<file path="src/rtl/lsu_pkg.sv">
// Shared definitions for the load/store unit: funct3 codes, FSM states, latched request.
package lsu_pkg;

    localparam int NUM_LANES = 4;

    localparam logic [2:0] F3_B  = 3'b000;
    localparam logic [2:0] F3_H  = 3'b001;
    localparam logic [2:0] F3_W  = 3'b010;
    localparam logic [2:0] F3_BU = 3'b100;
    localparam logic [2:0] F3_HU = 3'b101;

    typedef enum logic [1:0] {
        S_IDLE  = 2'd0,
        S_READ  = 2'd1,
        S_WRITE = 2'd2,
        S_DONE  = 2'd3
    } lsu_state_e;

    // Upper address bits live in the memory address register, so only the lane offset is kept here.
    typedef struct packed {
        logic        we;
        logic [2:0]  funct3;
        logic [1:0]  offset;
        logic [31:0] wdata;
    } lsu_req_t;

    // Access size in bytes; 0 marks an illegal funct3.
    function automatic logic [2:0] access_size(input logic [2:0] f3);
        case (f3)
            F3_B, F3_BU: return 3'd1;
            F3_H, F3_HU: return 3'd2;
            F3_W:        return 3'd4;
            default:     return 3'd0;
        endcase
    endfunction

endpackage

</file>
<file path="src/rtl/lsu_lane_align.sv">
// Byte-lane steering: extracts and extends load data, and merges sub-word store data into a word.
module lsu_lane_align
    import lsu_pkg::*;
(
    input  logic [31:0] word,
    input  logic [1:0]  offset,
    input  logic [2:0]  funct3,
    input  logic [31:0] wdata,
    output logic [31:0] load_data,
    output logic [31:0] merged
);
    logic [NUM_LANES-1:0][7:0] word_b;
    logic [NUM_LANES-1:0][7:0] wr_b;
    logic [NUM_LANES-1:0][7:0] merged_b;
    logic [NUM_LANES-1:0]      be;
    logic [7:0]                sel_b;
    logic [15:0]               sel_h;

    assign word_b = word;
    assign sel_b  = word_b[offset];
    assign sel_h  = offset[1] ? word[31:16] : word[15:0];

    always_comb begin
        load_data = word;
        case (funct3)
            F3_B:    load_data = {{24{sel_b[7]}}, sel_b};
            F3_BU:   load_data = {24'd0, sel_b};
            F3_H:    load_data = {{16{sel_h[15]}}, sel_h};
            F3_HU:   load_data = {16'd0, sel_h};
            default: load_data = word;
        endcase
    end

    for (genvar i = 0; i < NUM_LANES; i++) begin : g_lane
        localparam logic [1:0] LANE = 2'(i);
        assign be[i] = (funct3 == F3_B) ? (offset == LANE) :
                       (funct3 == F3_H) ? (offset[1] == LANE[1]) : 1'b1;
        assign wr_b[i] = (funct3 == F3_W) ? wdata[8*i +: 8] :
                         (funct3 == F3_H) ? wdata[8*(i%2) +: 8] : wdata[7:0];
        assign merged_b[i] = be[i] ? wr_b[i] : word_b[i];
    end

    assign merged = merged_b;

endmodule

</file>
<file path="src/rtl/load_store_unit.sv">
// Word-aligned data memory initiator for RISC-V byte/half/word loads and stores.
// Sub-word stores are read-modify-write; faulting requests complete without touching memory.
module load_store_unit
    import lsu_pkg::*;
#(
    parameter int unsigned MEM_BYTES = 1024
) (
    input  logic        I_clk,
    input  logic        I_rst,
    input  logic        I_req,
    input  logic        I_we,
    input  logic [2:0]  I_funct3,
    input  logic [31:0] I_address,
    input  logic [31:0] I_wdata,
    output logic [31:0] O_rdata,
    output logic        O_done,
    output logic        O_busy,
    output logic        O_fault,
    output logic [31:0] O_mem_address,
    output logic        O_mem_memrw,
    output logic [31:0] O_mem_data,
    input  logic [31:0] I_mem_data
);
    lsu_state_e  state_q, state_d;
    lsu_req_t    req_q, req_d;
    logic [31:0] rdata_q, rdata_d;
    logic [31:0] maddr_q, maddr_d;
    logic [31:0] mdata_q, mdata_d;
    logic        done_q, done_d;
    logic        busy_q, busy_d;
    logic        fault_q, fault_d;
    logic        memrw_q, memrw_d;

    logic [2:0]  acc_size;
    logic        fault_now;
    logic [31:0] load_ext;
    logic [31:0] merged;

    // Range check in 33 bits so addresses near 2^32 cannot wrap past the limit.
    assign acc_size  = access_size(I_funct3);
    assign fault_now = (acc_size == 3'd0)
                    || (I_we && (I_funct3 > F3_W))
                    || ((acc_size == 3'd2) && I_address[0])
                    || ((acc_size == 3'd4) && (I_address[1:0] != 2'b00))
                    || (({1'b0, I_address} + {30'd0, acc_size}) > 33'(MEM_BYTES));

    lsu_lane_align u_align (
        .word      (I_mem_data),
        .offset    (req_q.offset),
        .funct3    (req_q.funct3),
        .wdata     (req_q.wdata),
        .load_data (load_ext),
        .merged    (merged)
    );

    always_comb begin
        state_d = state_q;
        req_d   = req_q;
        rdata_d = rdata_q;
        maddr_d = maddr_q;
        mdata_d = mdata_q;
        done_d  = 1'b0;
        busy_d  = 1'b0;
        fault_d = 1'b0;
        memrw_d = 1'b0;
        case (state_q)
            S_IDLE: begin
                if (I_req) begin
                    req_d  = '{we: I_we, funct3: I_funct3, offset: I_address[1:0], wdata: I_wdata};
                    busy_d = 1'b1;
                    if (fault_now) begin
                        state_d = S_DONE;
                        done_d  = 1'b1;
                        fault_d = 1'b1;
                        rdata_d = '0;
                    end else begin
                        maddr_d = {I_address[31:2], 2'b00};
                        if (I_we && (I_funct3 == F3_W)) begin
                            state_d = S_WRITE;
                            mdata_d = I_wdata;
                            memrw_d = 1'b1;
                        end else begin
                            state_d = S_READ;
                        end
                    end
                end
            end
            S_READ: begin
                busy_d = 1'b1;
                if (req_q.we) begin
                    state_d = S_WRITE;
                    mdata_d = merged;
                    memrw_d = 1'b1;
                end else begin
                    state_d = S_DONE;
                    rdata_d = load_ext;
                    done_d  = 1'b1;
                end
            end
            S_WRITE: begin
                state_d = S_DONE;
                busy_d  = 1'b1;
                done_d  = 1'b1;
            end
            default: state_d = S_IDLE;
        endcase
    end

    always_ff @(posedge I_clk) begin
        if (I_rst) begin
            state_q <= S_IDLE;
            req_q   <= '0;
            rdata_q <= '0;
            maddr_q <= '0;
            mdata_q <= '0;
            done_q  <= 1'b0;
            busy_q  <= 1'b0;
            fault_q <= 1'b0;
            memrw_q <= 1'b0;
        end else begin
            state_q <= state_d;
            req_q   <= req_d;
            rdata_q <= rdata_d;
            maddr_q <= maddr_d;
            mdata_q <= mdata_d;
            done_q  <= done_d;
            busy_q  <= busy_d;
            fault_q <= fault_d;
            memrw_q <= memrw_d;
        end
    end

    assign O_rdata       = rdata_q;
    assign O_done        = done_q;
    assign O_busy        = busy_q;
    assign O_fault       = fault_q;
    assign O_mem_address = maddr_q;
    assign O_mem_memrw   = memrw_q;
    assign O_mem_data    = mdata_q;

endmodule
</file>
<file path="config.mk">
export PLATFORM = asap7
export DESIGN_NAME = load_store_unit
export DESIGN_NICKNAME = d
export VERILOG_FILES = /design/src/rtl/lsu_pkg.sv /design/src/rtl/lsu_lane_align.sv /design/src/rtl/load_store_unit.sv
export SDC_FILE = /design/constraint.sdc
export NUM_CORES = 1
export LEC_CHECK = 0
export BUFFER_PORTS_ARGS = -buffer_cell BUFx2_ASAP7_75t_R
export CAP_MARGIN = 20
export CORE_MARGIN = 1.2
export CORE_UTILIZATION = 48
export CORNER = BC
export DETAILED_ROUTE_END_ITERATION = 6
export GPL_ROUTABILITY_DRIVEN = 0
export GPL_TIMING_DRIVEN = 0
export PLACE_DENSITY = 0.74
export SLEW_MARGIN = 30
export SYNTH_ARGS = -nofsm -noshare
export SYNTH_HDL_FRONTEND = slang
export SYNTH_HIERARCHICAL = 1
export SYNTH_MINIMUM_KEEP_SIZE = 0
export SYNTH_SLANG_ARGS = --single-unit
</file>
<file path="constraint.sdc">
# times in ps, capacitances in fF
create_clock -name I_clk -period 260 [get_ports I_clk]
set_clock_uncertainty 20 [all_clocks]
set_input_delay 13 -clock I_clk [delete_from_list [all_inputs] [get_ports I_clk]]
set_output_delay 13 -clock I_clk [all_outputs]
set_load 2 [all_outputs]
</file>
### Word-level counts from Yosys, hierarchy flattened

Index checks and enable logic that the tools add are counted.

| word-level totals | value |
|---|---|
| flip-flop bits (word level) | 138 |
| input bits | 103 |
| logic and storage cells | 107 |

| operators by class | value |
|---|---|
| reductions and logical operators | 23 |
| $lt $le $gt $ge | 3 |
| bitwise operators | 3 |
| multiplexer cells | 44 |
| $add $sub $neg | 1 |
| equality and inequality tests | 21 |

Operators by type and width:

| operator | count |
|---|---|
| $mux W32 | 7 |
| $pmux W32 S2 | 2 |
| $pmux W32 S4 | 1 |
| $mux W8 | 9 |
| $add A32 B3 Y33 | 1 |
| $gt A33 B11 Y1 const B | 1 |
| $bmux W8 S2 | 1 |
| $mux W16 | 1 |
| $eq A3 B3 Y1 const B | 5 |
| $mux W1 | 15 |
| $ne A2 B2 Y1 const B | 6 |
| $eq A3 B2 Y1 const B | 3 |
| $logic_not A3 Y1 | 3 |
| $pmux W3 S3 | 1 |
| $reduce_or A2 Y1 | 4 |
| $eq A2 B2 Y1 const B | 3 |
| $eq A3 B1 Y1 const B | 2 |
| $mux W2 | 3 |
| $pmux W2 S3 | 1 |
| $reduce_and A5 Y1 | 1 |
| $eq A2 B1 Y1 const B | 2 |
| $logic_and A1 B1 Y1 | 4 |
| $logic_not A2 Y1 | 2 |
| $logic_or A1 B1 Y1 | 4 |
| 9 further kinds | 13 |

### Longest topological paths before layout

Gate-level depths: netlist of run 1.

| logic depth | value |
|---|---|
| word-level depth | 11 |
| gate-level depth with buffers | 13 |

### Hierarchy

The synthesis of run 1 kept the hierarchy.

Modules (own cells, without submodules):

| module | cells an instance | area an instance (um^2) | instances |
|---|---|---|---|
| load_store_unit | 1018 | 120.635 | 1 |
| lsu_lane_align | 218 | 23.138 | 1 |

### Worst setup path before layout of run 1

OpenSTA, ideal clock, no wires.

| timing path | value |
|---|---|
| path type | in2reg |
| from | input port I_address[4] |
| to | register maddr_q[2], in the netlist O_mem_address[2] |
| required time | 224.8 ps |
| stages | 11 |
| slack | -24.0 ps |
| setup time | 15.2 ps |
| arrival time | 248.8 ps |
| cells stage by stage | BUFx2 -> AND3x2 -> OA211x2 -> BUFx6f -> AND4x1 -> XNOR2x2 -> AND5x2 -> AND2x4 -> BUFx12f -> AND3x4 -> OA211x2 |

| between the ends | value |
|---|---|
| word-level cells in the longest chain between the ends | 5 |

Ends and longest elaborated chain:

| item | line | RTL |
|---|---|---|
| start, declared | load_store_unit.sv:13 | `input logic [31:0] I_address,` |
| $add A32 B3 Y33 | load_store_unit.sv:45 | `\|\| (({1'b0, I_address} + {30'd0, acc_size}) > 33'(MEM_BYTES));` |
| $gt A33 B11 Y1 | load_store_unit.sv:45 |  |
| $logic_or A1 B1 Y1 | load_store_unit.sv:45 |  |
| $not A1 Y1 (no source line) | n/a |  |
| $reduce_and A3 Y1 (no source line) | n/a |  |
| end signal, assigned | load_store_unit.sv:124 | `maddr_q <= maddr_d;` |
| end, declared | load_store_unit.sv:27 | `logic [31:0] maddr_q, maddr_d;` |

Every way passes these cells.
A chain may end at the register's enable or synchronous reset.

### Worst setup path after layout of run 1

| timing path | value |
|---|---|
| from | register req_q[34] in the netlist's numbering |
| to | register mdata_q[9], in the netlist O_mem_data[9] |

| between the ends | value |
|---|---|
| word-level cells in the longest chain between the ends | 6 |
| elaborated cells between the ends (all ways) | 10 |

Ends and longest elaborated chain:

| item | line | RTL |
|---|---|---|
| start, declared | load_store_unit.sv:25 | `lsu_req_t req_q, req_d;` |
| start signal, assigned | load_store_unit.sv:122 | `req_q <= req_d;` |
| $eq A3 B1 Y1 | lsu_lane_align.sv:37, lsu_lane_align.sv:39 |  |
| $mux W8 or $mux W1 (tied branches) | lsu_lane_align.sv:39, lsu_lane_align.sv:37 |  |
| $mux W8 or $mux W1 (tied branches) | lsu_lane_align.sv:38, lsu_lane_align.sv:36 |  |
| $mux W8 (*) | lsu_lane_align.sv:40 | `assign merged_b[i] = be[i] ? wr_b[i] : word_b[i];` |
| net merged[9] | load_store_unit.sv:37 | `logic [31:0] merged;` |
| $mux W32 (*) | load_store_unit.sv:90 | `if (req_q.we) begin` |
| $pmux W32 S2 (*) | load_store_unit.sv:66 | `case (state_q)` |
| end signal, assigned | load_store_unit.sv:125 | `mdata_q <= mdata_d;` |
| end, declared | load_store_unit.sv:28 | `logic [31:0] mdata_q, mdata_d;` |

Mark *: on every way through the listed nets, which the timed path passes. The rest lies on a longest branch. The select of a mux whose other input is x is not followed.

==> impl_metrics.csv, run 1 <==
group,metric,value,unit
status,violations,"setup timing",
cells_and_area,final_cell_mix,"519 x BUFx2, 149 x INVx1, 138 x DFFHQNx1, 122 x AO21x1, 96 x NOR2x1",
pwr,power.leakage,125,nW
grt,use_m4,3.70,%
synthesis,ys_warn_count,33,
die,die_y,19.7,um
pwr,switching_share,29.9,%
placement,numPortBuffers,197,
cts,clock_path_buffers,2,
cts,cts_buffers,17,
synthesis,synthCells,1236,
timing,fmax,3.82,GHz
cells_and_area,fin_nets,1809,
die,die_area,388,um^2
synthesis,synth_seq_cells,138,
detailed_routing,viasPerCell,7.42,
timing,hold_viol_final,0,
grt,track_usage,12.8,%
cts,clock_latency,65,ps
synthesis,yosysTopAreaCell,"DFFHQNx1",
cells_and_area,syn2layout_area_growth,30.5,%
die,ios,203,
grt,grtUsagem2,28.9,%
synthesis,yosysSeqAreaShare,28.0,%
synthesis,ys_top_cells_by_area,"DFFHQNx1 28%, AO21x1 7.4%, OA211x2 6.8%",
worst_setup_path,worstSetupStartpoint,"req_q[34]",
die,fp.dieW,19.7,um
cts,h-tree-depth,4,
worst_setup_path,critPathMaxFanout,8,
detailed_routing,drt_first_pass_iters,5,
grt,use_m3,25.9,%
pwr,seqPwrFrac,32.4,%
placement,placed_area,162,um^2
timing,relSlewSlack,84.8,%
timing,finalSetupViolations,5,
cells_and_area,layout-drive-gt1-share,50.7,%
detailed_routing,routed_wl,4210,um
timing,slew_viol_final,0,
worst_hold_path,hold_class,"primary input to register",
worst_setup_path,worst_setup_path_end_kind,"register",
grt,grt_pass1_wl,6380,um
die,initial_core_util,49.1,%
pwr,p_int,1.92,mW
die,core,293,um^2
cells_and_area,antennaDiodeCount,0,
worst_hold_path,hp-start,"I_funct3[0]",
synthesis,syn_avg_cell_area,0.116,um^2
cells_and_area,utilization,64.1,%
worst_setup_path,critical_path_required,301,ps
detailed_routing,wl_per_cell,2.28,um
pwr,clockPowerShare,35.5,%
worst_setup_path,crit_type,"register to register",
die,placementRows,63,
synthesis,synth_cell_types,45,
detailed_routing,drc_errors,0,
timing,finalCriticalPeriod,262,ps
cts,ctsRootBufferMaster,"BUFx4",
placement,hpwl,3090,um
grt,grt_max_degree,17,
synthesis,synth_top_area_share,28.0,%
timing,min_period_over_period,101,%
pwr,p_sw,820,uW
cells_and_area,layout_commonest_cell,"BUFx2",
detailed_routing,ant_nets,0,
cts,clock_sinks,138,
grt,grt_pass1_vias,12500,
pwr,ir_drop,5.64,mV
cts,tritoncts,"built",
cells_and_area,final_area,188,um^2
timing,rsz0062_at_grt,"yes",
pwr,p_comb_share,32.1,%
run,maxCapViolations,0,
detailed_routing,vias,13700,
timing,worst_slack,-1.76,ps
worst_setup_path,start_kind,"register",
cts,path_clk_slew,13,ps
worst_setup_path,r2r-start,"req_q[34]",
detailed_routing,drtIter0Drc,414,
pwr,p_total,2.74,mW
worst_setup_path,worstPathArrival,303,ps
grt,grt_overflow,0,
timing,worst_slew_pin_slew,48.7,ps
pwr,cellPowerDensity,14600,nW/um^2
synthesis,syn_area,144,um^2
grt,top_usage_layer,"M2",
status,status,"finished, violations left",
==> through the flow <==
stage	std cells	TNS [ps]	setup slack (ps)	hold slack, ps
floorplan	1237	-1276	-22.3	4.08
global placement	1560	-4687	-53.8	16.7
detailed placement	1560	-4865	-55.7	16.6
CTS	1839	-0.922	-0.922	0.649
global route	1845	-22.0	-4.64	1.36
finish	1845	-4.03	-1.76	3.10
==> cell type report <==
type,instances,area [um^2]
Fill cell,1608,105
Multi-Input combinational cell,823,85.7
Sequential cell,138,40.2
Timing Repair Buffer,452,33.1
Buffer,117,11.7
Inverter,155,6.90
Clock buffer,24,5.29
Tap cell,126,3.67
Clock inverter,8,0.991
Tie cell,2,0.0875
==> sequential cells by signal, indices dropped and copies added (netlist names) <==
signal,flops
O_busy,1
O_done,1
state_q,2
req_q,38
O_fault,1
O_mem_memrw,1
O_mem_address,30
O_mem_data,32
O_rdata,32
==> layer usage <==
metal	up-vias	wire, um
M5	0	153
M7	-	0
M2	7111	1490
M3	1075	2040
M4	143	515
M1	5361	-
M6	0	0
==> cells in the mapped netlist, drive strengths merged <==
master / instances
AO222: 15
NAND3: 4
OR5: 2
AO32: 33
AND2: 41
TIELO: 1
DFFHQN: 138
XOR2: 2
AOI211: 6
AOI22: 1
AND3: 95
AO31: 1
AOI21: 35
BUF: 119
AND5: 8
NOR2: 99
AO211: 1
OR2: 39
NAND2: 12
OA21: 20
OR3: 77
OA211: 84
AO22: 5
XNOR2: 10
AO21: 123
INV: 155
OR4: 10
AND4: 54
OAI21: 4
OA22: 16
AO221: 26
==> power groups by stage <==
stage	combinational, mW	clock, mW	sequential, mW
6_report	0.879	0.972	0.887
5_1_grt	0.907	0.999	0.889
4_1_cts	0.857	0.972	0.887
3_5_place_dp	0.762	0	0.912
3_3_place_gp	0.758	0	0.912
2_1_floorplan	0.610	0	0.910
==> final timing paths <==
kind                  endpoint  slack (ps)  cells after the start
max              O_mem_data[9]          -2                     10
min                  req_q[34]           3                      6
max reg2reg      O_mem_data[9]          -2                     10
min reg2reg  O_mem_address[13]          17                      1
==> timing repair <==
| action | 4_1_cts | 5_1_grt |
|---|---|---|
| setup endpoints to repair | 31 | 68 |
| resized for setup | 9 | 8 |
| hold buffers | 244 | 0 |
| gates cloned | 0 | 0 |
| hold endpoints to repair | 108 | 0 |
| pin swaps | 1 | 34 |
| setup buffers | 3 | 8 |
==> logic make-up after synthesis <==
logic type | after synthesis | synth area share [%]
buffers and inverters | 274 | 12.6
AO/OA/AOI/OAI | 370 | 29.3
flip-flops | 138 | 28.0
XOR/XNOR | 12 | 1.35
other | 1 | 0.0304
AND/OR/NAND/NOR | 441 | 28.7
==> critical path: stages, from the launching register on <==
cell      delay, ps
DFFHQNx1         39
INVx2            11
BUFx6f           16
AO21x2           24
AND2x2           19
AO221x1          27
OA22x2           21
AND3x1           14
AO21x1           19
AO32x1           22
OR3x2            24
Power figures use the tool's default switching activity.
==> run 2, diff against run 1 <==
--- a/config.mk
+++ b/config.mk
@@ -5,11 +5,13 @@
 export SDC_FILE = /design/constraint.sdc
 export NUM_CORES = 1
 export LEC_CHECK = 0
+export ABC_AREA = 1
 export BUFFER_PORTS_ARGS = -buffer_cell BUFx2_ASAP7_75t_R
 export CAP_MARGIN = 20
 export CORE_MARGIN = 1.2
 export CORE_UTILIZATION = 48
 export CORNER = BC
+export CTS_CLUSTER_SIZE = 30
 export DETAILED_ROUTE_END_ITERATION = 6
 export GPL_ROUTABILITY_DRIVEN = 0
 export GPL_TIMING_DRIVEN = 0
==> run 2 against run 1 <==
Net effect: the run now ends clean; sequential power increased by 2%; via count is 2.0% higher; area after synthesis grew 9.1%; cell count up 14%; hold slack worse by 1.1 ps; first-iteration DRC count decreased by 44%; highest routed layer unchanged.
==> impl_metrics.csv, run 2 <==
group,metric,value,unit
timing,worst_slack,0.454,ps
synthesis,ys_warn_count,33,
timing,hold_viol_final,0,
cells_and_area,regMostFlops,"req_q",
cts,cts_buffers,17,
pwr,cellPowerDensity,14600,nW/um^2
grt,grt_max_degree,17,
worst_setup_path,reg2reg_depth,12,
cts,clock_sinks,138,
detailed_routing,wl_m2,1500,um
placement,numPortBuffers,195,
die,fp.dieW,20.5,um
synthesis,synthXorXnorAreaFrac,0.920,%
pwr,p_total,3.11,mW
synthesis,synth_compound_area_share,26.2,%
cells_and_area,stdcell_count,2112,
die,die_area,419,um^2
placement,dp_cells,1702,
cells_and_area,syn2layout_area_growth,35.8,%
detailed_routing,ant_nets,0,
die,placementRows,66,
synthesis,syn_avg_cell_area,0.114,um^2
cells_and_area,largest_reg_flops,38,
detailed_routing,drtIter0Drc,230,
grt,track_usage,12.3,%
worst_hold_path,hold_class,"primary input to register",
cells_and_area,antennaDiodeCount,0,
grt,grt_pass1_vias,13200,
timing,tns,0,ps
synthesis,yosysSeqAreaShare,25.7,%
synthesis,ys_top_cells_by_area,"DFFHQNx1 26%, AOI21x1 10%, NAND2x1 10%",
synthesis,synth_most_common_cell,"INVx1",
detailed_routing,viasPerCell,6.61,
cts,path_clk_slew,12,ps
cells_and_area,layout_commonest_cell,"BUFx2",
cts,tritoncts,"built",
die,die_y,20.5,um
detailed_routing,vias,14000,
synthesis,synthCells,1374,
worst_setup_path,critPathMaxFanout,10,
cells_and_area,utilization,66.3,%
grt,grt_pass1_wl,6580,um
die,core,321,um^2
cells_and_area,num-fill-cells,1584,
detailed_routing,wl_per_cell,2.03,um
synthesis,synth-simple-area-share,35.2,%
detailed_routing,routed_wl,4280,um
placement,hpwl,3080,um
timing,min_period_over_period,99.8,%
worst_setup_path,critical_path_required,288,ps
cells_and_area,fin_nets,2070,
placement,dp_slack,-86.0,ps
timing,fmax,3.85,GHz
cts,h-tree-depth,4,
die,initial_core_util,48.8,%
grt,grt_overflow,0,
cts,clock_latency,65,ps
synthesis,syn_area,157,um^2
timing,finalCriticalPeriod,260,ps
pwr,ir_drop,5.64,mV
cells_and_area,final_cell_mix,"562 x BUFx2, 212 x INVx1, 177 x NAND2x1, 141 x AOI21x1, 138 x DFFHQNx1",
detailed_routing,drc_errors,0,
timing,finalSetupViolations,0,
detailed_routing,drt_first_pass_iters,4,
timing,rsz0062_at_grt,"yes",
synthesis,synth_top_area_share,25.7,%
synthesis,synth_comb_area_leader,"simple AND/OR/NAND/NOR gates",
timing,slew_viol_final,0,
synthesis,yosysTopAreaCell,"DFFHQNx1",
timing,worst_slew_pin_slew,74.0,ps
die,ios,203,
synthesis,yosys_most_used_dff,"DFFHQNx1",
synthesis,synth_common_cells,"224 x INVx1, 184 x NAND2x1, 141 x AOI21x1",
pwr,power.leakage,141,nW
cells_and_area,layout-drive-gt1-share,45.1,%
run,maxCapViolations,0,
cts,clock_path_buffers,2,
synthesis,synth_seq_cells,138,
timing,relSlewSlack,76.9,%
status,status,"finished clean",
cts,ctsRootBufferMaster,"BUFx4",
worst_setup_path,worst_setup_path_end_kind,"register",
detailed_routing,wl_m3,2110,um
worst_setup_path,worstPathArrival,288,ps
synthesis,synthAdderAreaFrac,0,%
worst_hold_path,worstHoldPathCells,8,
worst_setup_path,crit_type,"primary input to register",
synthesis,synthArstFlopShare,0,%
worst_setup_path,start_kind,"primary input",
synthesis,synth_cell_types,35,
detailed_routing,dr_wl_m4,526,um
## run 2: changes by cell type after synthesis, moves of 55 or more
cell     before  now
NAND3x1       4   59
OAI21x1       4   70
OA21x2       20   77
AOI21x1      35  141
NAND2x1      11  184
OR3x1        57    0
OA211x2      84    0
INVx1       154  224
## run 2: kinds of logic after synthesis
family                 count (synthesis)
other                                  1
flip-flops                           138
buffers and inverters                323
AO/OA/AOI/OAI                        381
AND/OR/NAND/NOR                      522
XOR/XNOR                               9
## run 2: where the power goes
| part | total, mW | switching [mW] | internal (mW) |
|---|---|---|---|
| combinational | 1.32 | 0.752 | 0.563 |
| sequential | 0.904 | 0.0173 | 0.886 |
| clock | 0.893 | 0.356 | 0.537 |
## run 2: critical path: stages
cell and delay (ps):
BUFx2 17, NAND2x1 18, NOR2x2 18, NAND2x2 19, NOR2x1 11, NAND2x1 10
NOR2x1 9, XOR2x2 21, NAND2x1 9, NOR2x1 12, NAND2x2 14, NOR3x2 14
NAND2x2 17, NAND2x2 14, BUFx12f 18, BUFx12f 15, AO21x1 17, AOI21x1 9
## run 2: per-stage QoR
step | cell area (um^2) | hold WS (ps)
2_1_floorplan | 158 | -4.15
4_1_cts | 209 | 0.0963
3_3_place_gp | 176 | 11.4
6_report | 213 | 1.95
5_1_grt | 213 | 0.383
3_5_place_dp | 176 | 11.5
## run 2: routing by layer
layer	global-route usage, %	part of all wire, %	up-vias
M7	0	0	-
M6	0	0	0
M5	2.86	3.3	0
M4	4.25	12	124
M3	25.5	49	945
M2	27.0	35	7353
M1	-	-	5540
## run 2: final timing paths
check | slack, ps | start | to
max | 0.5 | I_address[11] | O_rdata[22]
min | 2 | I_mem_data[30] | O_rdata[30]
max reg2reg | 8 | req_q[36] | O_mem_data[29]
min reg2reg | 22 | O_mem_address[12] | O_mem_address[12]
## run 2: cell type report
| cell class | instances | area (um^2) | share of cell area (%) |
|---|---|---|---|
| clock buffers | 26 | 4.97 | 2.33 |
| repair buffers | 573 | 43.7 | 20.5 |
| tie cells | 2 | 0.0875 | 0.0411 |
| plain buffers | 90 | 9.72 | 4.56 |
| well taps | 132 | 3.85 | 1.81 |
| multi-input cells | 912 | 99.3 | 46.6 |
| clock inverters | 6 | 0.554 | 0.260 |
| inverters | 233 | 10.6 | 5.00 |
| flip-flops and latches | 138 | 40.2 | 18.9 |
## run 2: timing repair
item,in CTS,in global routing
hold endpoints to repair,114,1
hold buffers,319,1
setup endpoints to repair,90,94
pin swaps,32,35
gates resized for setup,33,41
gates cloned,3,2
setup buffers,29,24
==> run 3, diff against run 2 <==
--- a/config.mk
+++ b/config.mk
@@ -16,6 +16,7 @@
 export GPL_ROUTABILITY_DRIVEN = 0
 export GPL_TIMING_DRIVEN = 0
 export PLACE_DENSITY = 0.74
+export SETUP_SLACK_MARGIN = 50.0
 export SLEW_MARGIN = 30
 export SYNTH_ARGS = -nofsm -noshare
 export SYNTH_HDL_FRONTEND = slang
==> run 3 against run 2 <==
Net effect: the run now ends with setup timing unresolved; sequential share of layout area is 0.27 points lower; design area grew 1.5%; combinational power hardly changed; clock-buffer cell count decreased by 3; critical path type unchanged.
==> impl_metrics.csv, run 3 (synthesis gave the netlist of run 2 again) <==
group,metric,value,unit
worst_setup_path,cpMaxStageDelayCell,"OAI21x1",
worst_setup_path,critPathMaxFanout,8,
detailed_routing,dr_wl_m4,543,um
cells_and_area,utilization,67.3,%
cells_and_area,num-fill-cells,1567,
run,maxCapViolations,0,
pwr,ir_drop,5.62,mV
detailed_routing,vias,14100,
pwr,p_total,3.17,mW
detailed_routing,wl_m3,2200,um
cells_and_area,final_cell_mix,"546 x BUFx2, 210 x INVx1, 179 x NAND2x1, 141 x AOI21x1, 138 x DFFHQNx1",
timing,fmax,3.83,GHz
die,fp.dieW,20.5,um
timing,worst_slew_pin_slew,59.9,ps
cts,tritoncts,"built",
grt,grt_overflow,0,
timing,tns,-1.98,ps
worst_setup_path,cp_common_cell,"NAND2x2",
grt,track_usage,12.4,%
detailed_routing,drc_errors,0,
timing,finalSetupViolations,3,
die,ios,203,
cells_and_area,seqCellArea,40.2,um^2
cells_and_area,layout_commonest_cell,"BUFx2",
die,die_y,20.5,um
die,placementRows,66,
worst_setup_path,crit_type,"primary input to register",
timing,rsz0062_at_grt,"yes",
cells_and_area,regMostFlops,"req_q",
timing,relSlewSlack,81.3,%
timing,hold_viol_final,0,
timing,worst_slack,-1.01,ps
cts,h-tree-depth,4,
pwr,cellPowerDensity,14700,nW/um^2
status,status,"finished, violations left",
grt,grt_pass1_vias,13100,
cts,ctsRootBufferMaster,"BUFx4",
cells_and_area,multi_input_comb_area,99.8,um^2
timing,finalCriticalPeriod,261,ps
detailed_routing,wl_per_cell,2.06,um
cts,cts_buffers,17,
cells_and_area,layout-drive-gt1-share,45.5,%
cts,path_clk_slew,14,ps
timing,slew_viol_final,0,
worst_setup_path,start_kind,"primary input",
worst_setup_path,worstPathArrival,298,ps
worst_setup_path,worst_setup_path_end_kind,"register",
cells_and_area,syn2layout_area_growth,37.8,%
die,core,321,um^2
cells_and_area,fin_nets,2076,
die,initial_core_util,48.8,%
grt,grt_pass1_wl,6630,um
detailed_routing,viasPerCell,6.67,
placement,numPortBuffers,195,
pwr,power.leakage,145,nW
worst_hold_path,hold_class,"primary input to register",
detailed_routing,wl_m2,1520,um
cts,clock_latency,66,ps
placement,hpwl,3060,um
cts,clock_path_buffers,2,
detailed_routing,drt_first_pass_iters,4,
detailed_routing,ant_nets,0,
status,violations,"setup timing",
worst_setup_path,path_cells,"BUFx12f -> NAND2x2 -> NOR3x2 -> OAI21x1 -> BUFx6f -> NOR2x2 -> BUFx3 -> OAI21x1 -> NOR2x1 -> NAND2x2 -> NOR2x2 -> NAND2x2 -> NOR3x2 -> NAND2x2 -> NAND2x2 -> BUFx12f -> BUFx6f -> BUFx12f -> NAND3x1 -> AOI21x1",
timing,min_period_over_period,100,%
detailed_routing,drtIter0Drc,182,
grt,grt_max_degree,17,
worst_setup_path,crit_path_max_incr_delay,21,ps
worst_setup_path,critical_path_required,297,ps
die,die_area,419,um^2
cts,clock_sinks,138,
cells_and_area,antennaDiodeCount,0,
cells_and_area,largest_reg_flops,38,
detailed_routing,routed_wl,4360,um
[run 3: cell types whose count changed in the layout (fill, tap and decap cells not counted), sizes merged]
cell,delta
INV,+2
CKINVDC,+1
BUF,+3
[run 3: layout make-up]
class,count,share of cell area [%]
Sequential cell,138,18.6
Tie cell,2,0.0405
Buffer,90,4.77
Inverter,233,4.98
Tap cell,132,1.78
Timing Repair Buffer,579,20.8
Clock inverter,9,0.486
Multi-Input combinational cell,912,46.2
Clock buffer,23,2.34
[run 3: critical path: cells and delay by family]
| kind | cells | cell delay [ps] |
|---|---|---|
| AO/OA/AOI/OAI | 3 | 41 |
| buffers and inverters | 6 | 92 |
| AND/OR/NAND/NOR | 11 | 137 |
[run 3: final timing paths]
check	cells past startpoint	from	slack (ps)	end
worst min register to register	1	O_mem_address[4]	17	O_mem_address[4]
worst max-delay path	20	I_funct3[1]	-1	O_rdata[26]
worst max register to register	10	state_q[1]	8	O_mem_data[14]
worst min-delay path	8	I_mem_data[18]	2	O_rdata[18]
[run 3: report_power, final]
group / internal, mW / switching (mW)
Combinational: 0.565 / 0.756
Sequential: 0.886 / 0.0171
Clock: 0.576 / 0.374
[run 3: layer usage]
metal  up-vias  global-route usage, %  share of wire, %
M2        7501                   27.0                35
M6           0                      0                 0
M4         114                   4.56                12
M7           -                      0                 0
M1        5550                      -                 -
M5           0                   2.24               2.3
M3         959                   26.1                50
[run 3: through the flow]
stage	hold WS (ps)	cell area (um^2)	cells	worst slack (ps)
CTS	0.0471	211	2086	7.20
global placement	11.4	176	1702	-83.5
finish	2.05	216	2118	-1.01
floorplan	-4.15	158	1375	-40.1
detailed placement	11.4	176	1702	-85.4
global route	0.265	216	2118	-6.95
[run 3: what timing repair did]
action                                  CTS  global route
hold buffers                            306             3
gates cloned                              5             3
gates resized for setup                  62            49
setup buffers                            41            26
endpoints found under the setup margin  119           119
pin swaps                                36            41
hold endpoints to repair                114             3
